$ cat config.mk
export PLATFORM = asap7
export DESIGN_NAME = dm_bus_responder
export DESIGN_NICKNAME = d
export VERILOG_FILES = /design/src/rtl/dm_resp_pkg.sv /design/src/rtl/dm_addr_decode.sv /design/src/rtl/dm_bus_responder.sv
export SDC_FILE = /design/constraint.sdc
export NUM_CORES = 1
export LEC_CHECK = 0
export ABC_AREA = 1
export BUFFER_PORTS_ARGS = -buffer_cell BUFx2_ASAP7_75t_R
export CAP_MARGIN = 20
export CELL_PAD_IN_SITES_DETAIL_PLACEMENT = 1
export CELL_PAD_IN_SITES_GLOBAL_PLACEMENT = 2
export CORE_MARGIN = 1
export CORE_UTILIZATION = 30
export CORNER = BC
export CTS_CLUSTER_DIAMETER = 50
export DETAILED_ROUTE_END_ITERATION = 8
export HOLD_SLACK_MARGIN = 5.0
export PLACE_DENSITY = 0.8
export SYNTH_ARGS = -nofsm -noshare
export SYNTH_HDL_FRONTEND = slang
export SYNTH_SLANG_ARGS = --single-unit
export TNS_END_PERCENT = 30
$ cat constraint.sdc
# times in ps, capacitances in fF
create_clock -name clk -period 530 [get_ports clk]
set_clock_uncertainty 20 [all_clocks]
set_input_delay 106 -clock clk [delete_from_list [all_inputs] [get_ports clk]]
set_output_delay 106 -clock clk [all_outputs]
set_load 1 [all_outputs]
$ cat src/rtl/dm_resp_pkg.sv
// dm_resp_pkg: shared types and constants for the SH4 data-memory bus responder.
//   - Physical address windows (29-bit) for work SDRAM and the HOLLY register block.
//   - Responder state encoding and decode target encoding.
//   - Lane-select helpers that pick the 32-bit half of a 64-bit beat
//     addressed by dm_req_addr[2].
package dm_resp_pkg;

  localparam logic [28:0] SDRAM_BASE  = 29'h0C00_0000;
  localparam logic [28:0] SDRAM_LIMIT = 29'h0CFF_FFFF;
  localparam logic [28:0] REG_BASE    = 29'h005F_6800;
  localparam logic [28:0] REG_LIMIT   = 29'h005F_9FFF;

  typedef enum logic [1:0] {
    IDLE     = 2'd0,
    RAM_WAIT = 2'd1,
    REG_WAIT = 2'd2,
    RESP     = 2'd3
  } state_e;

  typedef enum logic [1:0] {
    TGT_RAM  = 2'd0,
    TGT_REG  = 2'd1,
    TGT_NONE = 2'd2
  } target_e;

  // Upper half when hi is set, lower half otherwise.
  function automatic logic [31:0] sel_lane32(input logic [63:0] d, input logic hi);
    return hi ? d[63:32] : d[31:0];
  endfunction

  function automatic logic [3:0] sel_lane4(input logic [7:0] m, input logic hi);
    return hi ? m[7:4] : m[3:0];
  endfunction

endpackage

$ cat src/rtl/dm_addr_decode.sv
// dm_addr_decode: combinational region decode of a 29-bit physical address.
// Ports:
//   addr [28:0] in  - physical address (upper request-address bits already stripped)
//   tgt         out - TGT_RAM for work SDRAM, TGT_REG for HOLLY registers,
//                     TGT_NONE for anything else
module dm_addr_decode
  import dm_resp_pkg::*;
(
  input  logic [28:0] addr,
  output target_e     tgt
);

  // Window compare; the two windows are disjoint so order does not matter.
  always_comb begin
    tgt = TGT_NONE;
    if ((addr >= SDRAM_BASE) && (addr <= SDRAM_LIMIT)) begin
      tgt = TGT_RAM;
    end else if ((addr >= REG_BASE) && (addr <= REG_LIMIT)) begin
      tgt = TGT_REG;
    end else begin
      tgt = TGT_NONE;
    end
  end

endmodule

$ cat src/rtl/dm_bus_responder.sv
// dm_bus_responder: responder end of the SH4 data-memory request bus.
// Accepts one request at a time in IDLE, routes it to work SDRAM (ram_*),
// the 32-bit HOLLY register port (reg_*) or an internal unmapped sink, and
// returns a one-cycle dm_resp_valid carrying 64-bit read data. Every wait
// for ram_ack/reg_ready is bounded by TIMEOUT_CYCLES; expiry forces an
// error response with ERR_RDATA and a bus_error pulse.
// Ports:
//   clk, rst            - clock, asynchronous active-high reset
//   dm_req_*            - request from the core (held until dm_resp_valid)
//   dm_resp_rdata/valid - response to the core
//   ram_*               - work-SDRAM port (ram_req held until ram_ack)
//   reg_*               - register port (reg_rd/reg_wr held until reg_ready)
//   bus_error           - pulses with a timeout response
// Build option DM_ERR_LOG_EN: adds err_addr (address of the first timeout
// or unmapped access since reset) and err_count (saturating count of both).
module dm_bus_responder
  import dm_resp_pkg::*;
#(
  parameter int unsigned TIMEOUT_CYCLES = 64,
  parameter logic [63:0] UNMAPPED_RDATA = 64'h0,
  parameter logic [63:0] ERR_RDATA      = 64'hFFFF_FFFF_FFFF_FFFF
) (
  input  logic        clk,
  input  logic        rst,
  input  logic [31:0] dm_req_addr,
  input  logic [63:0] dm_req_wdata,
  input  logic [7:0]  dm_req_wmask,
  input  logic        dm_req_wen,
  input  logic        dm_req_valid,
  output logic [63:0] dm_resp_rdata,
  output logic        dm_resp_valid,
  output logic [23:0] ram_addr,
  output logic [63:0] ram_wdata,
  output logic [7:0]  ram_wmask,
  output logic        ram_we,
  output logic        ram_req,
  input  logic [63:0] ram_rdata,
  input  logic        ram_ack,
  output logic [15:0] reg_addr,
  output logic [31:0] reg_wdata,
  output logic [3:0]  reg_be,
  output logic        reg_rd,
  output logic        reg_wr,
  input  logic [31:0] reg_rdata,
  input  logic        reg_ready,
  output logic        bus_error
`ifdef DM_ERR_LOG_EN
  ,
  output logic [31:0] err_addr,
  output logic [7:0]  err_count
`endif
);

  localparam int unsigned      CNT_W    = $clog2(TIMEOUT_CYCLES) + 1;
  localparam logic [CNT_W-1:0] CNT_LAST = CNT_W'(TIMEOUT_CYCLES - 1);

  target_e tgt_s;

  state_e           state_q, state_d;
  logic [CNT_W-1:0] cnt_q, cnt_d;
  logic [63:0]      rdata_q, rdata_d;
  logic             resp_valid_q, resp_valid_d;
  logic             bus_error_q, bus_error_d;
  logic [23:0]      ram_addr_q, ram_addr_d;
  logic [63:0]      ram_wdata_q, ram_wdata_d;
  logic [7:0]       ram_wmask_q, ram_wmask_d;
  logic             ram_we_q, ram_we_d;
  logic             ram_req_q, ram_req_d;
  logic [15:0]      reg_addr_q, reg_addr_d;
  logic [31:0]      reg_wdata_q, reg_wdata_d;
  logic [3:0]       reg_be_q, reg_be_d;
  logic             reg_rd_q, reg_rd_d;
  logic             reg_wr_q, reg_wr_d;
  logic             log_err_s;
  logic [31:0]      err_addr_q, err_addr_d;
  logic [7:0]       err_count_q, err_count_d;

  // The upper request-address bits only matter to the error log.
  logic unused_s;
  assign unused_s = ^{dm_req_addr[31:29], log_err_s, err_addr_q, err_count_q};

  dm_addr_decode u_decode (
    .addr (dm_req_addr[28:0]),
    .tgt  (tgt_s)
  );

  // Next-state and next-output logic for the request/response sequencer.
  always_comb begin
    state_d      = state_q;
    cnt_d        = cnt_q;
    rdata_d      = rdata_q;
    resp_valid_d = 1'b0;
    bus_error_d  = 1'b0;
    ram_addr_d   = ram_addr_q;
    ram_wdata_d  = ram_wdata_q;
    ram_wmask_d  = ram_wmask_q;
    ram_we_d     = ram_we_q;
    ram_req_d    = ram_req_q;
    reg_addr_d   = reg_addr_q;
    reg_wdata_d  = reg_wdata_q;
    reg_be_d     = reg_be_q;
    reg_rd_d     = reg_rd_q;
    reg_wr_d     = reg_wr_q;
    log_err_s    = 1'b0;

    case (state_q)
      IDLE: begin
        if (dm_req_valid) begin
          case (tgt_s)
            TGT_RAM: begin
              state_d     = RAM_WAIT;
              cnt_d       = '0;
              ram_addr_d  = dm_req_addr[23:0];
              ram_wdata_d = dm_req_wdata;
              ram_wmask_d = dm_req_wmask;
              ram_we_d    = dm_req_wen;
              ram_req_d   = 1'b1;
            end
            TGT_REG: begin
              state_d     = REG_WAIT;
              cnt_d       = '0;
              reg_addr_d  = dm_req_addr[15:0];
              reg_wdata_d = sel_lane32(dm_req_wdata, dm_req_addr[2]);
              reg_be_d    = sel_lane4(dm_req_wmask, dm_req_addr[2]);
              reg_rd_d    = ~dm_req_wen;
              reg_wr_d    = dm_req_wen;
            end
            default: begin
              // Unmapped: writes vanish, reads return the fill pattern, no error.
              state_d      = RESP;
              rdata_d      = UNMAPPED_RDATA;
              resp_valid_d = 1'b1;
              log_err_s    = 1'b1;
            end
          endcase
        end else begin
          state_d = IDLE;
        end
      end

      RAM_WAIT: begin
        // ram_ack is checked first so an ack on the expiry cycle still wins.
        if (ram_ack) begin
          state_d      = RESP;
          rdata_d      = ram_rdata;
          resp_valid_d = 1'b1;
          ram_req_d    = 1'b0;
          ram_we_d     = 1'b0;
        end else if (cnt_q == CNT_LAST) begin
          state_d      = RESP;
          rdata_d      = ERR_RDATA;
          resp_valid_d = 1'b1;
          bus_error_d  = 1'b1;
          ram_req_d    = 1'b0;
          ram_we_d     = 1'b0;
          log_err_s    = 1'b1;
        end else begin
          cnt_d = cnt_q + CNT_W'(1);
        end
      end

      REG_WAIT: begin
        if (reg_ready) begin
          state_d      = RESP;
          rdata_d      = {reg_rdata, reg_rdata};
          resp_valid_d = 1'b1;
          reg_rd_d     = 1'b0;
          reg_wr_d     = 1'b0;
        end else if (cnt_q == CNT_LAST) begin
          state_d      = RESP;
          rdata_d      = ERR_RDATA;
          resp_valid_d = 1'b1;
          bus_error_d  = 1'b1;
          reg_rd_d     = 1'b0;
          reg_wr_d     = 1'b0;
          log_err_s    = 1'b1;
        end else begin
          cnt_d = cnt_q + CNT_W'(1);
        end
      end

      RESP: begin
        // Response pulse is visible in this state; the held request is not
        // re-sampled until IDLE.
        state_d = IDLE;
      end

      default: begin
        state_d = IDLE;
      end
    endcase
  end

  // Error log update: first offending address is latched, count saturates.
  always_comb begin
    err_addr_d  = err_addr_q;
    err_count_d = err_count_q;
`ifdef DM_ERR_LOG_EN
    if (log_err_s) begin
      if (err_count_q == 8'd0) begin
        err_addr_d = dm_req_addr;
      end else begin
        err_addr_d = err_addr_q;
      end
      if (err_count_q != 8'd255) begin
        err_count_d = err_count_q + 8'd1;
      end else begin
        err_count_d = err_count_q;
      end
    end else begin
      err_count_d = err_count_q;
    end
`else
    err_addr_d  = 32'd0;
    err_count_d = 8'd0;
`endif
  end

  // State and output registers; reset abandons any transaction in flight.
  always_ff @(posedge clk or posedge rst) begin
    if (rst) begin
      state_q      <= IDLE;
      cnt_q        <= '0;
      rdata_q      <= 64'd0;
      resp_valid_q <= 1'b0;
      bus_error_q  <= 1'b0;
      ram_addr_q   <= 24'd0;
      ram_wdata_q  <= 64'd0;
      ram_wmask_q  <= 8'd0;
      ram_we_q     <= 1'b0;
      ram_req_q    <= 1'b0;
      reg_addr_q   <= 16'd0;
      reg_wdata_q  <= 32'd0;
      reg_be_q     <= 4'd0;
      reg_rd_q     <= 1'b0;
      reg_wr_q     <= 1'b0;
      err_addr_q   <= 32'd0;
      err_count_q  <= 8'd0;
    end else begin
      state_q      <= state_d;
      cnt_q        <= cnt_d;
      rdata_q      <= rdata_d;
      resp_valid_q <= resp_valid_d;
      bus_error_q  <= bus_error_d;
      ram_addr_q   <= ram_addr_d;
      ram_wdata_q  <= ram_wdata_d;
      ram_wmask_q  <= ram_wmask_d;
      ram_we_q     <= ram_we_d;
      ram_req_q    <= ram_req_d;
      reg_addr_q   <= reg_addr_d;
      reg_wdata_q  <= reg_wdata_d;
      reg_be_q     <= reg_be_d;
      reg_rd_q     <= reg_rd_d;
      reg_wr_q     <= reg_wr_d;
      err_addr_q   <= err_addr_d;
      err_count_q  <= err_count_d;
    end
  end

  assign dm_resp_rdata = rdata_q;
  assign dm_resp_valid = resp_valid_q;
  assign bus_error     = bus_error_q;
  assign ram_addr      = ram_addr_q;
  assign ram_wdata     = ram_wdata_q;
  assign ram_wmask     = ram_wmask_q;
  assign ram_we        = ram_we_q;
  assign ram_req       = ram_req_q;
  assign reg_addr      = reg_addr_q;
  assign reg_wdata     = reg_wdata_q;
  assign reg_be        = reg_be_q;
  assign reg_rd        = reg_rd_q;
  assign reg_wr        = reg_wr_q;
`ifdef DM_ERR_LOG_EN
  assign err_addr      = err_addr_q;
  assign err_count     = err_count_q;
`endif

endmodule
# Word level (Yosys, flattened, before mapping)
# Cells that the tools add are included.
word_totals:
  register_bits: 227
  inputBits: 206
  out_inout_bits: 218
  elab_cells: 95
classes:
  n_addsub: 1
  order_cmp: 4
  eq_ne: 14
  mux: 46
  bitwise_logic: 1
  reduce_logical: 14
ops:
  columns: ["operator", "n"]
  rows:
  - ["64-bit two-way mux", 5]
  - ["64-bit case mux with 3 select lines", 1]
  - ["7-bit two-way mux", 5]
  - ["32-bit two-way mux", 1]
  - ["29-bit by 23-bit greater-or-equal comparator with 1-bit output (second input constant)", 1]
  - ["29-bit by 28-bit greater-or-equal comparator with 1-bit output (second input constant)", 1]
  - ["29-bit by 23-bit less-or-equal comparator with 1-bit output (second input constant)", 1]
  - ["29-bit by 28-bit less-or-equal comparator with 1-bit output (second input constant)", 1]
  - ["7-bit case mux with 3 select lines", 1]
  - ["1-bit two-way mux", 18]
  - ["2-bit two-way mux", 6]
  - ["2-bit inequality test (second input constant)", 5]
  - ["1-bit case mux with 2 select lines", 5]
  - ["3-bit AND reduction", 3]
  - ["2-bit case mux with 4 select lines", 1]
  - ["4-bit AND reduction", 2]
  - ["7-bit by 1-bit adder with 7-bit output (second input constant)", 1]
  - ["7-bit by 6-bit equality test with 1-bit output (second input constant)", 1]
  - ["3-bit inequality test (second input constant)", 2]
  - ["5-bit AND reduction", 1]
  - ["2-bit by 1-bit equality test with 1-bit output (second input constant)", 2]
  - ["2-bit equality test (second input constant)", 2]
  - ["2-bit zero test", 2]
  - ["4-bit two-way mux", 1]
  - ["8 further kinds", 11]

# Depth between registers and ports, before layout
# Gate-level depths: netlist of run 1.
logic_depth:
  ltp_word: 9
  depth_mapped: 10
  ltp_nobuf: 9

# Cells and area by module
# Synthesis of run 1 repeated with hierarchy kept, for this count alone.
hier_totals:
  cells_unflattened: 1422
  area_unflattened_um2: 186.099
by_module_without_submodules:
  columns: ["mod", "instances", "cells_each", "area_each_um2", "seq_area_each_um2"]
  rows:
  - ["dm_bus_responder", 1, 1399, 183.956, 86.051]
  - ["dm_addr_decode", 1, 23, 2.143, 0.000]

# Worst setup path before layout of run 1
# No wires, ideal clock.
synth_timing:
  path_kind: "input to register"
  from: "input port dm_req_addr[24]"
  to: "register reg_addr_q[0] (netlist: reg_addr[0])"
  setup_time_ps: 15.0
  t_arrival_ps: 247.1
  required_time_ps: 495.0
  path_slack_ps: 247.9
  stages: 9
  n_path_buf: 1
  cell_sequence: "INVx1 -> NAND2x2 -> NOR2x2 -> NAND2x2 -> NOR2x2 -> NAND2x2 -> BUFx12f -> NAND2x2 -> NAND2x2"
synth_via:
  elab_chain_len: 6
  word_cells_on_any_way: 10
  cone_classes: "order compare (4); eq/ne (1); mux (2); reduce/logical (3)"
synth_lines:
  columns: ["item", "line_no", "rtl"]
  rows:
  - ["start: declaration", "dm_bus_responder.sv:25", "input logic [31:0] dm_req_addr,"]
  - ["29-bit by 23-bit greater-or-equal comparator with 1-bit output or 29-bit by 23-bit less-or-equal comparator with 1-bit output (tied branches)", "dm_addr_decode.sv:18", "end else if ((addr >= REG_BASE) && (addr <= REG_LIMIT)) begin"]
  - ["1-bit logical AND", "dm_addr_decode.sv:18", null]
  - ["2-bit two-way mux", "dm_addr_decode.sv:18", null]
  - ["2-bit two-way mux (*)", "dm_addr_decode.sv:16", "if ((addr >= SDRAM_BASE) && (addr <= SDRAM_LIMIT)) begin"]
  - ["2-bit by 1-bit equality test with 1-bit output (*)", "dm_bus_responder.sv:109", "case (tgt_s)"]
  - ["3-bit AND reduction (no line) (*)", null, null]
  - ["end signal: assignment", "dm_bus_responder.sv:250", "reg_addr_q <= reg_addr_d;"]
  - ["end: declaration", "dm_bus_responder.sv:69", "logic [15:0] reg_addr_q, reg_addr_d;"]
# Every way passes the cells marked *; elsewhere a longest branch is shown, timed or not.
# A chain may end at the register's enable or synchronous reset.

# Worst setup path after layout of run 1
layout_timing:
  from: "register state_q[0]"
  to: "register rdata_q[55] (netlist: dm_resp_rdata[55])"
layout_via:
  elab_chain_len: 3
  word_cells_on_any_way: 8
  cone_classes: "eq/ne (4); mux (1); reduce/logical (3)"
layout_lines:
  columns: ["item", "line_no", "rtl"]
  rows:
  - ["start: declaration", "dm_bus_responder.sv:59", "state_e state_q, state_d;"]
  - ["start signal: assignment", "dm_bus_responder.sv:240", "state_q <= state_d;"]
  - ["2-bit equality test (tied with other cells)", "dm_bus_responder.sv:106", "case (state_q)"]
  - ["3-bit nonzero test (no line) or 2-bit inequality test (tied branches)", null, null]
  - ["3-bit AND reduction (no line)", null, null]
  - ["end signal: assignment", "dm_bus_responder.sv:242", "rdata_q <= rdata_d;"]
  - ["end: declaration", "dm_bus_responder.sv:61", "logic [63:0] rdata_q, rdata_d;"]
# Parallel ways exist; a longest one is shown, timed or not.

==> results of run 1 <==
registers in the layout (all words and copies together) (netlist names):
name and count:
ram_addr 24, ram_req 1, state_q 2, reg_wdata 32, dm_resp_valid 1, ram_wdata 64, reg_rd 1, reg_addr 16
ram_wmask 8, ram_we 1, bus_error 1, dm_resp_rdata 64, cnt_q 7, reg_wr 1, reg_be 4
critical path: stages (launching register included):
cell and delay (ps):
DFFASRHQNx1_ASAP7_75t_R 73, NAND2x2_ASAP7_75t_R 25, NOR2x2_ASAP7_75t_R 36, INVx2_ASAP7_75t_R 21, NOR2x2_ASAP7_75t_R 33, INVx2_ASAP7_75t_R 16
OAI21x1_ASAP7_75t_R 28, BUFx6f_ASAP7_75t_R 36, OAI21x1_ASAP7_75t_R 20
how the worst max path moves through the flow:
stage	slack, ps	cells past startpoint	from	to
floorplan	193	1	rst	bus_error
global placement	131	9	dm_req_addr[24]	dm_resp_rdata[55]
detailed placement	128	9	dm_req_addr[24]	dm_resp_rdata[52]
CTS	173	8	state_q[0]	dm_resp_rdata[55]
global route	155	8	state_q[0]	dm_resp_rdata[55]
finish	165	8	state_q[0]	dm_resp_rdata[55]
cell families (layout without fill, tap and decap cells):
logic type,count (synthesis),after routing,synth area share (%)
compound gates,270,270,15.01
xor+xnor,1,1,0.08491
buf+inv,373,751,10.94
flops,227,227,45.56
other cells,1,227,0.02316
simple gates,483,483,28.38
routing by layer:
layer  share of wire [%]  global-route usage, %  vias up
M1                     -                      -     5183
M2                    38                  19.87     7939
M3                    43                  16.22      874
M4                    15                  5.532      193
M5                   4.3                  2.420        2
M6                     0                      0        0
M7                     0                      0        -
per-stage QoR:
stage	utilization, %	power, W	hold WS (ps)	setup slack (ps)
finish	37.77	0.002384	17.94	164.8
global route	37.77	0.002481	19.11	154.6
CTS	37.77	0.002406	18.29	173.0
detailed placement	36.77	0.001869	18.04	128.0
global placement	36.77	0.001858	17.01	130.6
floorplan	-	0.001577	15.71	193.0
placed cells by master, fill, tap and decap left out, types with 33 or more instances in the layout:
master / n
NAND2x2_ASAP7_75t_R: 107
TIEHIx1_ASAP7_75t_R: 227
OAI22x1_ASAP7_75t_R: 33
DFFASRHQNx1_ASAP7_75t_R: 227
NAND3x1_ASAP7_75t_R: 56
AND3x1_ASAP7_75t_R: 158
OAI21x1_ASAP7_75t_R: 89
AND2x2_ASAP7_75t_R: 39
AO21x1_ASAP7_75t_R: 140
NOR2x1_ASAP7_75t_R: 86
BUFx2_ASAP7_75t_R: 422
INVx1_ASAP7_75t_R: 279
layout make-up:
type / count / share of cell area (%)
Clock buffer: 21 / 2.245
Clock inverter: 5 / 0.3969
Inverter: 287 / 5.415
Multi-Input combinational cell: 754 / 34.96
Sequential cell: 227 / 36.61
Tap cell: 184 / 2.282
Tie cell: 227 / 4.224
Timing Repair Buffer: 438 / 13.87
power breakdown:
group	switching [W]	total (W)	internal (W)	leakage [nW]
combinational	0.000615	0.00101	0.000397	86.7
clock	0.000254	0.000536	0.000283	5.56
sequential	0.000108	0.000835	0.000728	23.9
total	0.000977	0.00238	0.00141	116
==> load_flow_metrics.sql, run 1 <==
INSERT INTO impl_metrics (metric_group, metric, value, unit) VALUES
('run_status', 'status', 'complete, no violations', ''),
('detailed_routing', 'avgViaCountPerCell', '6.622', ''),
('clock_tree', 'post_cts_sizing', '0', ''),
('setup_path', 'worst-setup-path-type', 'flop to flop', ''),
('floorplanning', 'design.core.area', '622.4', 'µm²'),
('logic_synthesis', 'synthCells', '1355', ''),
('detailed_routing', 'm4_wirelength', '834', 'µm'),
('setup_path', 'timing.critical_path.from_type', 'flop', ''),
('clock_tree', 'cts_buffers', '15', ''),
('cells_and_area', 'nets', '2156', ''),
('sta', 'slew_violations', '0', ''),
('cells_and_area', 'final_cell_area', '235.1', 'µm²'),
('sta', 'totalNegativeSetupSlack', '0', 'ps'),
('min_path', 'hold-path-endpoint', 'dm_resp_rdata[50]', ''),
('logic_synthesis', 'synth_common_cells', 'INVx1_ASAP7_75t_R, DFFASRHQNx1_ASAP7_75t_R, AND3x1_ASAP7_75t_R, AO21x1_ASAP7_75t_R, NAND2x2_ASAP7_75t_R', ''),
('sta', 'fin_crit_sh', '68.90', '%'),
('logic_synthesis', 'synth_largest_area_cell', 'DFFASRHQNx1_ASAP7_75t_R', ''),
('floorplanning', 'die_width', '27.09', 'µm'),
('global_route', 'grt_start_max_net_pins', '103', ''),
('detailed_routing', 'routed_wire_length_per_instance', '2.571', 'µm'),
('sta', 'worst_max_slew_pin_slew', '231.8', 'ps'),
('setup_path', 'rr_endpoint', 'dm_resp_rdata[55]', ''),
('floorplanning', 'floorplan.initialDensity', '30.35', '%'),
('power_and_ir_drop', 'powerDensity', '10140', 'mW/mm²'),
('detailed_routing', 'm3_wirelength', '2369', 'µm'),
('placement', 'io_buffers', '420', ''),
('setup_path', 'critical_path_arrival', '393', 'ps'),
('floorplanning', 'floorplan.die.height', '27.09', 'µm'),
('placement', 'gp_routability_congestion', '0.5694', ''),
('placement', 'numPlacedInstances', '2117', ''),
('placement', 'detailed_place.area', '228.9', 'µm²'),
('clock_tree', 'tritoncts_clock_tree', 'built', ''),
('logic_synthesis', 'synthTopCellsByArea', 'DFFASRHQNx1_ASAP7_75t_R, NAND2x2_ASAP7_75t_R, AND3x1_ASAP7_75t_R', ''),
('min_path', 'hold_path_startpoint', 'dm_resp_rdata[50]', ''),
('clock_tree', 'htree_num_levels', '1', ''),
('cells_and_area', 'fraction_of_layout_instances_using_a_drive_strength_above_1', '32.21', '%'),
('detailed_routing', 'wl_m2', '2068', 'µm'),
('clock_tree', 'cts_root_buffer_type', 'BUFx8_ASAP7_75t_R', ''),
('sta', 'maxClockFrequency', '2739', 'MHz'),
('setup_path', 'timing.critical_path.to_type', 'flop', ''),
('placement', 'place.detailed.hpwl', '4051', 'µm'),
('floorplanning', 'io_pins', '424', ''),
('setup_path', 'path_max_fanout', '42', ''),
('logic_synthesis', 'yosysSeqAreaShare', '45.56', '%'),
('detailed_routing', 'routed-via-count', '14190', ''),
('floorplanning', 'floorplan.die_area', '734.0', 'µm²'),
('global_route', 'grt-ovfl-total', '0', ''),
('clock_tree', 'clkSlewWorstSetupHoldPaths', '15', 'ps'),
('global_route', 'global_route.usage.total', '8.904', '%'),
('detailed_routing', 'drc_violations', '0', ''),
('logic_synthesis', 'synth_most_common_cell', 'INVx1_ASAP7_75t_R', ''),
('sta', 'hold_viol', '0', ''),
('sta', 'finalSetupViolCount', '0', ''),
('cells_and_area', 'register_area', '86.05', 'µm²'),
('logic_synthesis', 'synthDistinctLibCells', '27', ''),
('clock_tree', 'hold_bufs_inserted_after_cts', '0', ''),
('setup_path', 'worst_r2r_path_depth', '8', ''),
('run', 'maxCapViolations', '0', ''),
('logic_synthesis', 'synthesis.area_per_instance', '0.1394', 'µm²'),
('logic_synthesis', 'ys.warnings.count', '1', ''),
('clock_tree', 'cts_max_path_buffers', '3', ''),
('power_and_ir_drop', 'power.leakage', '116.1', 'nW'),
('detailed_routing', 'drt_iter0_markers', '267', ''),
('cells_and_area', 'synthToLayoutAreaGrowth', '24.45', '%'),
('detailed_routing', 'route.final.wire_length', '5510', 'µm'),
('detailed_routing', 'firstDrtPassIters', '4', ''),
('logic_synthesis', 'yosys_most_used_dff', 'DFFASRHQNx1_ASAP7_75t_R', ''),
('cells_and_area', 'multiInputGateArea', '82.19', 'µm²'),
('global_route', 'grt_pass1_wl', '8225', 'µm'),
('logic_synthesis', 'synthDominantCellAreaShare', '45.56', '%'),
('cells_and_area', 'diodes', '0', '');
(Power assumes the default switching activity.)
==> run 2, diff against run 1 <==
--- a/config.mk
+++ b/config.mk
@@ -5,7 +5,7 @@
 export SDC_FILE = /design/constraint.sdc
 export NUM_CORES = 1
 export LEC_CHECK = 0
-export ABC_AREA = 1
+export ABC_AREA = 0
 export BUFFER_PORTS_ARGS = -buffer_cell BUFx2_ASAP7_75t_R
 export CAP_MARGIN = 20
 export CELL_PAD_IN_SITES_DETAIL_PLACEMENT = 1
@@ -16,7 +16,7 @@
 export CTS_CLUSTER_DIAMETER = 50
 export DETAILED_ROUTE_END_ITERATION = 8
 export HOLD_SLACK_MARGIN = 5.0
-export PLACE_DENSITY = 0.8
+export PLACE_DENSITY = 0.79
 export SYNTH_ARGS = -nofsm -noshare
 export SYNTH_HDL_FRONTEND = slang
 export SYNTH_SLANG_ARGS = --single-unit
==> constraint.sdc (replaced) <==
# times in ps, capacitances in fF
create_clock -name clk -period 355 [get_ports clk]
set_clock_uncertainty 20 [all_clocks]
set_input_delay 71 -clock clk [delete_from_list [all_inputs] [get_ports clk]]
set_output_delay 71 -clock clk [all_outputs]
set_load 1 [all_outputs]
==> run 2 against run 1 <==
Fmax up 14%; first-iteration DRC count increased by 36%; global-route usage is 0.22 points higher; setup slack got worse by 130 ps; sequential share of layout area is 3.2 points higher; critical path type unchanged.
==> load_flow_metrics.sql, run 2 <==
INSERT INTO impl_metrics (metric_group, metric, value, unit) VALUES
('cells_and_area', 'synthToLayoutAreaGrowth', '35.18', '%'),
('global_route', 'grt_pass1_wl', '7311', 'µm'),
('cells_and_area', 'multiInputGateArea', '57.88', 'µm²'),
('clock_tree', 'tritoncts_clock_tree', 'built', ''),
('logic_synthesis', 'synthDominantCellAreaShare', '53.80', '%'),
('logic_synthesis', 'yosys_most_used_dff', 'DFFASRHQNx1_ASAP7_75t_R', ''),
('global_route', 'global_route.usage.total', '9.121', '%'),
('logic_synthesis', 'synthArstFlopShare', '100.0', '%'),
('logic_synthesis', 'synth_most_common_cell', 'INVx1_ASAP7_75t_R', ''),
('global_route', 'grt_start_max_net_pins', '66', ''),
('setup_path', 'crit_family', 'simple AND/OR/NAND/NOR gates', ''),
('power_and_ir_drop', 'p_clk_share', '17.3', '%'),
('run', 'maxCapViolations', '0', ''),
('setup_path', 'critPathMostFrequentCell', 'OA21x2_ASAP7_75t_R', ''),
('sta', 'maxClockFrequency', '3122', 'MHz'),
('power_and_ir_drop', 'design_power', '0.004195', 'W'),
('cells_and_area', 'final_cells', '2003', ''),
('logic_synthesis', 'yosysSeqAreaShare', '53.80', '%'),
('setup_path', 'cpMaxStageDelayCell', 'DFFASRHQNx1_ASAP7_75t_R', ''),
('logic_synthesis', 'synth_largest_area_cell', 'DFFASRHQNx1_ASAP7_75t_R', ''),
('placement', 'place.detailed.hpwl', '3700', 'µm'),
('setup_path', 'crit-reg2reg-launch', 'state_q[1]', ''),
('detailed_routing', 'detail-route-antenna-nets', '0', ''),
('placement', 'gp_routability_congestion', '0.5845', ''),
('logic_synthesis', 'count_of_state_elements_after_synthesis', '227', ''),
('clock_tree', 'cts_max_path_buffers', '3', ''),
('power_and_ir_drop', 'net_load_switching_power', '0.001417', 'W'),
('logic_synthesis', 'syn_area', '160.0', 'µm²'),
('power_and_ir_drop', 'max-vdd-ir-drop', '4.504', 'mV'),
('floorplanning', 'design.core.area', '529.2', 'µm²'),
('setup_path', 'worst-setup-path-type', 'flop to flop', ''),
('clock_tree', 'cts_root_buffer_type', 'BUFx8_ASAP7_75t_R', ''),
('sta', 'fin_crit_sh', '90.22', '%'),
('placement', 'io_buffers', '420', ''),
('logic_synthesis', 'ys.warnings.count', '1', ''),
('floorplanning', 'floorplan.die_area', '629.5', 'µm²'),
('setup_path', 'worstPathBufferInverterCount', '1', ''),
('clock_tree', 'clock_latency', '63', 'ps'),
('sta', 'worst_max_slew_pin_slew', '172.8', 'ps'),
('sta', 'finalWorstPathRequiredPeriod', '320.3', 'ps'),
('detailed_routing', 'firstDrtPassIters', '4', ''),
('cells_and_area', 'fraction_of_layout_instances_using_a_drive_strength_above_1', '42.66', '%'),
('cells_and_area', 'leading_cell_type_in_the_layout_fill_and_taps_excluded', 'BUFx2_ASAP7_75t_R', ''),
('sta', 'totalNegativeSetupSlack', '0', 'ps'),
('setup_path', 'critical-path-max-stage-delay', '72', 'ps'),
('floorplanning', 'floorplan.initialDensity', '30.23', '%'),
('run_status', 'status', 'complete, no violations', ''),
('detailed_routing', 'route.final.wire_length', '4890', 'µm'),
('setup_path', 'path_max_fanout', '56', ''),
('clock_tree', 'htree_num_levels', '1', ''),
('floorplanning', 'io_pins', '424', ''),
('global_route', 'grt-ovfl-total', '0', ''),
('power_and_ir_drop', 'power.leakage', '115.0', 'nW'),
('setup_path', 'required_arrival_time_at_the_worst_endpoint', '382', 'ps'),
('cells_and_area', 'register_area', '86.05', 'µm²'),
('floorplanning', 'floorplan.die.height', '25.09', 'µm'),
('sta', 'rsz0062_at_grt', 'no', ''),
('sta', 'finalSetupViolCount', '0', ''),
('global_route', 'grt_pass1_vias', '12420', ''),
('power_and_ir_drop', 'comb_power_share', '43.9', '%'),
('setup_path', 'crit_path_start', 'state_q[1]', ''),
('cells_and_area', 'top_library_cells_by_usage_in_the_layout_fill_and_taps_aside', 'BUFx2_ASAP7_75t_R, INVx1_ASAP7_75t_R, DFFASRHQNx1_ASAP7_75t_R, TIEHIx1_ASAP7_75t_R, OA21x2_ASAP7_75t_R', ''),
('cells_and_area', 'diodes', '0', ''),
('clock_tree', 'clkSlewWorstSetupHoldPaths', '13', 'ps'),
('clock_tree', 'post_cts_sizing', '0', ''),
('power_and_ir_drop', 'int_pwr', '0.002778', 'W'),
('setup_path', 'timing.critical_path.to_type', 'flop', ''),
('power_and_ir_drop', 'powerDensity', '19400', 'mW/mm²'),
('min_path', 'hold_class', 'input port to async pin', ''),
('sta', 'hold_viol', '0', ''),
('detailed_routing', 'avgViaCountPerCell', '6.588', ''),
('setup_path', 'timing.critical_path.from_type', 'flop', ''),
('logic_synthesis', 'synth_common_cells', 'INVx1_ASAP7_75t_R, DFFASRHQNx1_ASAP7_75t_R, OA21x2_ASAP7_75t_R, NAND2x1_ASAP7_75t_R, AO21x1_ASAP7_75t_R', ''),
('detailed_routing', 'drc_violations', '0', ''),
('floorplanning', 'die_width', '25.09', 'µm'),
('logic_synthesis', 'synthDistinctLibCells', '28', ''),
('setup_path', 'path_cells', 'AND2x2 -> OA21x2 -> OR4x2 -> BUFx24 -> NAND2x1 -> OA21x2', ''),
('detailed_routing', 'routed_wire_length_per_instance', '2.441', 'µm'),
('logic_synthesis', 'synthCells', '1107', ''),
('floorplanning', 'std_cell_rows', '85', ''),
('sta', 'timing.slew.headroom', '45.99', '%'),
('cells_and_area', 'filler_cell_count', '3417', ''),
('clock_tree', 'clock_tree_sinks', '227', ''),
('detailed_routing', 'routed-via-count', '13200', ''),
('logic_synthesis', 'synthesis.area_per_instance', '0.1445', 'µm²'),
('detailed_routing', 'drt_iter0_markers', '364', ''),
('sta', 'slew_violations', '0', ''),
('power_and_ir_drop', 'switching_share', '33.77', '%'),
('power_and_ir_drop', 'seq_power_share', '38.8', '%'),
('placement', 'numPlacedInstances', '1883', ''),
('clock_tree', 'cts_buffers', '14', ''),
('logic_synthesis', 'synthTopCellsByArea', 'DFFASRHQNx1_ASAP7_75t_R, OA21x2_ASAP7_75t_R, NAND2x1_ASAP7_75t_R', ''),
('cells_and_area', 'nets', '2032', ''),
('setup_path', 'critical_path_arrival', '348', 'ps');
-- run 2: cell count changes after synthesis, sizes merged, moves of 6 or more --
| cell | change |
|---|---|
| AND3 | -154 |
| AO21 | -38 |
| AO221 | +68 |
| AOI21 | -6 |
| BUF | -14 |
| INV | -53 |
| NAND2 | +26 |
| NAND3 | -57 |
| NOR2 | -91 |
| OA21 | +158 |
| OAI21 | -82 |
| OAI22 | -32 |
| OR3 | +6 |
-- run 2: tightest hold or removal path, delay by kind of cell --
kind | cells | cell delay [ps]
buffers and inverters | 3 | 48
-- run 2: cell families (layout without fill, tap and decap cells) --
kind of cell | after synthesis | after routing | share of synthesized area, %
AOI/OAI and AO/OA | 347 | 347 | 23.49
buffers and inverters | 306 | 806 | 10.01
DFF | 227 | 227 | 53.80
and+or+nand+nor | 224 | 224 | 12.48
xor gates and xnor gates | 2 | 2 | 0.2005
other | 1 | 227 | 0.02734
-- run 2: through the flow --
stage               instance area [µm²]  worst slack (ps)  hold WS, ps  utilization (%)
finish                            216.2             34.71        10.53            40.86
global route                      216.2             28.62        8.156            40.86
floorplan                         169.9             53.04        15.71                -
detailed placement                203.9             37.85        17.68            38.52
global placement                  203.9             39.57        17.31            38.52
CTS                               216.1             52.22        5.409            40.83
-- run 2: layer usage --
metal | GRT usage (%) | wire length (µm) | part of all wire, %
M7 | 0.1762 | 11 | 0.22
M6 | 0 | 0 | 0
M5 | 3.059 | 258 | 5.3
M4 | 4.475 | 616 | 13
M3 | 17.08 | 2168 | 44
M2 | 20.31 | 1834 | 38
-- run 2: final timing paths --
kind / end / cells after the start / slack, ps
worst min-delay path: dm_resp_rdata[39] / 3 / 11
max in group asynchronous: ram_wdata[50] / 4 / 193
min in group clk: ram_wdata[57] / 3 / 11
worst max-delay path: ram_wdata[36] / 6 / 35
worst min register to register: cnt_q[6] / 1 / 18
worst max register to register: ram_wdata[36] / 6 / 35
-- run 2: area by class of cell --
class,instances,share of cell area (%)
inverters,234,4.754
multi-input cells,573,26.77
flip-flops and latches,227,39.80
tie cells,227,4.592
clock inverters,2,0.1821
well taps,170,2.292
clock buffers,21,2.272
repair buffers,549,19.34
-- run 2: power by group through the flow --
stage | Sequential [W] | Combinational, W | Clock (W)
CTS | 0.00163 | 0.00185 | 0.000740
global placement | 0.00165 | 0.00181 | 0
global route | 0.00165 | 0.00194 | 0.000766
floorplan | 0.00163 | 0.00124 | 0
detailed placement | 0.00165 | 0.00182 | 0
finish | 0.00163 | 0.00184 | 0.000727
-- run 2: repair_timing --
action	4_1_cts	5_1_grt
hold buffers	95	2
endpoints found under the hold margin	114	4
setup buffers	0	0
==> run 3, diff against run 2 <==
--- a/config.mk
+++ b/config.mk
@@ -16,7 +16,7 @@
 export CTS_CLUSTER_DIAMETER = 50
 export DETAILED_ROUTE_END_ITERATION = 8
 export HOLD_SLACK_MARGIN = 5.0
-export PLACE_DENSITY = 0.79
+export PLACE_DENSITY_LB_ADDON = 0.1
 export SYNTH_ARGS = -nofsm -noshare
 export SYNTH_HDL_FRONTEND = slang
 export SYNTH_SLANG_ARGS = --single-unit
==> run 3 against run 2 <==
Via count fell by 1.5%; sequential power is essentially flat; die area stayed put; total power increased by 0.13%; non-clock buffer count shrank 5; critical path type unchanged; setup slack gained 17 ps; sequential cell count unchanged; clock power increased by 4.1%; wire length is 1.3% lower; register-to-register slack better by 17 ps; count of clock-buffer cells in the layout did not move.
==> load_flow_metrics.sql, run 3 (synthesis gave the netlist of run 2 again) <==
INSERT INTO impl_metrics (metric_group, metric, value, unit) VALUES
('run_status', 'status', 'complete, no violations', ''),
('placement', 'gp_routability_congestion', '0.5754', ''),
('clock_tree', 'tritoncts_clock_tree', 'built', ''),
('global_route', 'grt_start_max_net_pins', '66', ''),
('sta', 'finalSetupViolCount', '0', ''),
('setup_path', 'critical_path_arrival', '335', 'ps'),
('floorplanning', 'floorplan.die.height', '25.09', 'µm'),
('floorplanning', 'die_width', '25.09', 'µm'),
('detailed_routing', 'm4_wirelength', '497', 'µm'),
('clock_tree', 'post_cts_sizing', '0', ''),
('sta', 'finalWorstPathRequiredPeriod', '303.7', 'ps'),
('min_path', 'hold_class', 'input port to async pin', ''),
('floorplanning', 'floorplan.die_area', '629.5', 'µm²'),
('global_route', 'grt-ovfl-total', '0', ''),
('setup_path', 'setup.reg_to_reg.worst_slack', '51', 'ps'),
('global_route', 'global_route.usage.total', '9.012', '%'),
('setup_path', 'rr_endpoint', 'ram_wdata[34]', ''),
('sta', 'timing.slew.headroom', '57.48', '%'),
('placement', 'pre_cts_ws', '28.49', 'ps'),
('detailed_routing', 'drc_violations', '0', ''),
('clock_tree', 'cts_root_buffer_type', 'BUFx8_ASAP7_75t_R', ''),
('clock_tree', 'clock_tree_sinks', '227', ''),
('setup_path', 'timing.critical_path.to_type', 'flop', ''),
('setup_path', 'crit-reg2reg-launch', 'state_q[1]', ''),
('global_route', 'grt_pass1_vias', '12370', ''),
('power_and_ir_drop', 'power.leakage', '113.5', 'nW'),
('sta', 'hold_viol', '0', ''),
('sta', 'rsz0062_at_grt', 'no', ''),
('detailed_routing', 'routed_wire_length_per_instance', '2.411', 'µm'),
('clock_tree', 'clkSlewWorstSetupHoldPaths', '13', 'ps'),
('setup_path', 'required_arrival_time_at_the_worst_endpoint', '387', 'ps'),
('cells_and_area', 'diodes', '0', ''),
('power_and_ir_drop', 'powerDensity', '19510', 'mW/mm²'),
('detailed_routing', 'm3_wirelength', '2143', 'µm'),
('placement', 'io_buffers', '420', ''),
('floorplanning', 'std_cell_rows', '85', ''),
('cells_and_area', 'leading_cell_type_in_the_layout_fill_and_taps_excluded', 'BUFx2_ASAP7_75t_R', ''),
('floorplanning', 'design.core.area', '529.2', 'µm²'),
('floorplanning', 'floorplan.initialDensity', '30.23', '%'),
('clock_tree', 'clock_latency', '65', 'ps'),
('sta', 'slew_violations', '0', ''),
('sta', 'final_critical_path_setup_slack', '51.31', 'ps'),
('sta', 'fin_crit_sh', '85.55', '%'),
('sta', 'maxClockFrequency', '3293', 'MHz'),
('clock_tree', 'htree_num_levels', '1', ''),
('sta', 'totalNegativeSetupSlack', '0', 'ps'),
('placement', 'place.detailed.hpwl', '3579', 'µm'),
('run', 'maxCapViolations', '0', ''),
('clock_tree', 'cts_buffers', '15', ''),
('cells_and_area', 'nets', '2028', ''),
('detailed_routing', 'drt_iter0_markers', '359', ''),
('floorplanning', 'io_pins', '424', ''),
('cells_and_area', 'top_library_cells_by_usage_in_the_layout_fill_and_taps_aside', 'BUFx2_ASAP7_75t_R, INVx1_ASAP7_75t_R, DFFASRHQNx1_ASAP7_75t_R, TIEHIx1_ASAP7_75t_R, OA21x2_ASAP7_75t_R', ''),
('setup_path', 'timing.critical_path.from_type', 'flop', ''),
('cells_and_area', 'synthToLayoutAreaGrowth', '34.62', '%'),
('power_and_ir_drop', 'max-vdd-ir-drop', '5.018', 'mV'),
('global_route', 'grt_pass1_wl', '7244', 'µm'),
('cells_and_area', 'fraction_of_layout_instances_using_a_drive_strength_above_1', '42.60', '%'),
('detailed_routing', 'avgViaCountPerCell', '6.495', ''),
('setup_path', 'path_max_fanout', '34', ''),
('detailed_routing', 'routed-via-count', '13000', ''),
('detailed_routing', 'route.final.wire_length', '4825', 'µm'),
('clock_tree', 'cts_max_path_buffers', '3', ''),
('setup_path', 'crit_path_start', 'state_q[1]', ''),
('sta', 'worst_max_slew_pin_slew', '136.1', 'ps'),
('setup_path', 'setup.worst_path.end', 'ram_wdata[34]', ''),
('setup_path', 'worst-setup-path-type', 'flop to flop', ''),
('setup_path', 'worst_r2r_path_depth', '7', ''),
('detailed_routing', 'detail-route-antenna-nets', '0', ''),
('detailed_routing', 'wl_m2', '1911', 'µm'),
('detailed_routing', 'firstDrtPassIters', '4', '');
run 3: changes by cell type in the layout (fill, tap and decap cells not counted):
cell,delta
BUFx12_ASAP7_75t_R,+1
BUFx24_ASAP7_75t_R,-2
BUFx3_ASAP7_75t_R,-5
BUFx6f_ASAP7_75t_R,+2
BUFx8_ASAP7_75t_R,-1
CKINVDCx5p33_ASAP7_75t_R,-1
INVx3_ASAP7_75t_R,+2
INVx4_ASAP7_75t_R,+1
INVx8_ASAP7_75t_R,+1
run 3: cell type report:
cell class	count	area (µm²)
Clock buffer	21	4.972
Clock inverter	5	0.4520
Tie cell	227	9.929
Tap cell	170	4.957
Multi-Input combinational cell	573	57.88
Sequential cell	227	86.05
Inverter	234	10.28
Fill cell	3439	313.8
Timing Repair Buffer	544	40.81
run 3: worst min-delay path by stage:
stage	start	to	slack, ps	cells after the start
detailed placement	cnt_q[6]	cnt_q[6]	18	1
floorplan	cnt_q[6]	cnt_q[6]	16	1
global route	ram_rdata[53]	dm_resp_rdata[53]	5	3
CTS	ram_rdata[53]	dm_resp_rdata[53]	7	3
finish	rst	dm_resp_rdata[3]	10	3
global placement	cnt_q[6]	cnt_q[6]	17	1
run 3: power breakdown:
part	internal [W]	total, W	switching (W)
Sequential	0.00142	0.00163	0.000210
Clock	0.000393	0.000757	0.000364
Combinational	0.000955	0.00181	0.000854
Total	0.00277	0.00420	0.00143
run 3: stage by stage:
| step | total power (W) | std cells | instance area [µm²] | hold WS [ps] | util, % |
|---|---|---|---|---|---|
| after floorplan | 0.002870 | 1333 | 169.9 | 15.71 | - |
| after global placement | 0.003444 | 1878 | 202.8 | 17.25 | 38.33 |
| after detailed placement | 0.003455 | 1878 | 202.8 | 17.63 | 38.33 |
| after CTS | 0.004244 | 2001 | 215.3 | 6.794 | 40.69 |
| after global routing | 0.004372 | 2001 | 215.3 | 5.391 | 40.69 |
| final | 0.004201 | 2001 | 215.3 | 9.840 | 40.69 |
run 3: timing repair:
| action | 4_1_cts | 5_1_grt |
|---|---|---|
| hold buffers | 97 | 0 |
| endpoints found under the hold margin | 147 | 0 |
| setup buffers | 0 | 0 |
run 3: per-layer routing:
metal / global-route usage [%] / vias to the layer above
M7: 0 / -
M6: 0 / 0
M5: 3.204 / 2
M4: 3.857 / 264
M3: 16.83 / 755
M2: 20.59 / 7217
M1: - / 4758
run 3: critical path, cell delays in order, from the launching register on:
cell and delay [ps]:
DFFASRHQNx1_ASAP7_75t_R 71, AND2x2_ASAP7_75t_R 35, OA21x2_ASAP7_75t_R 19, OR4x2_ASAP7_75t_R 36
BUFx6f_ASAP7_75t_R 18, BUFx6f_ASAP7_75t_R 30, NAND2x1_ASAP7_75t_R 15, OA21x2_ASAP7_75t_R 17
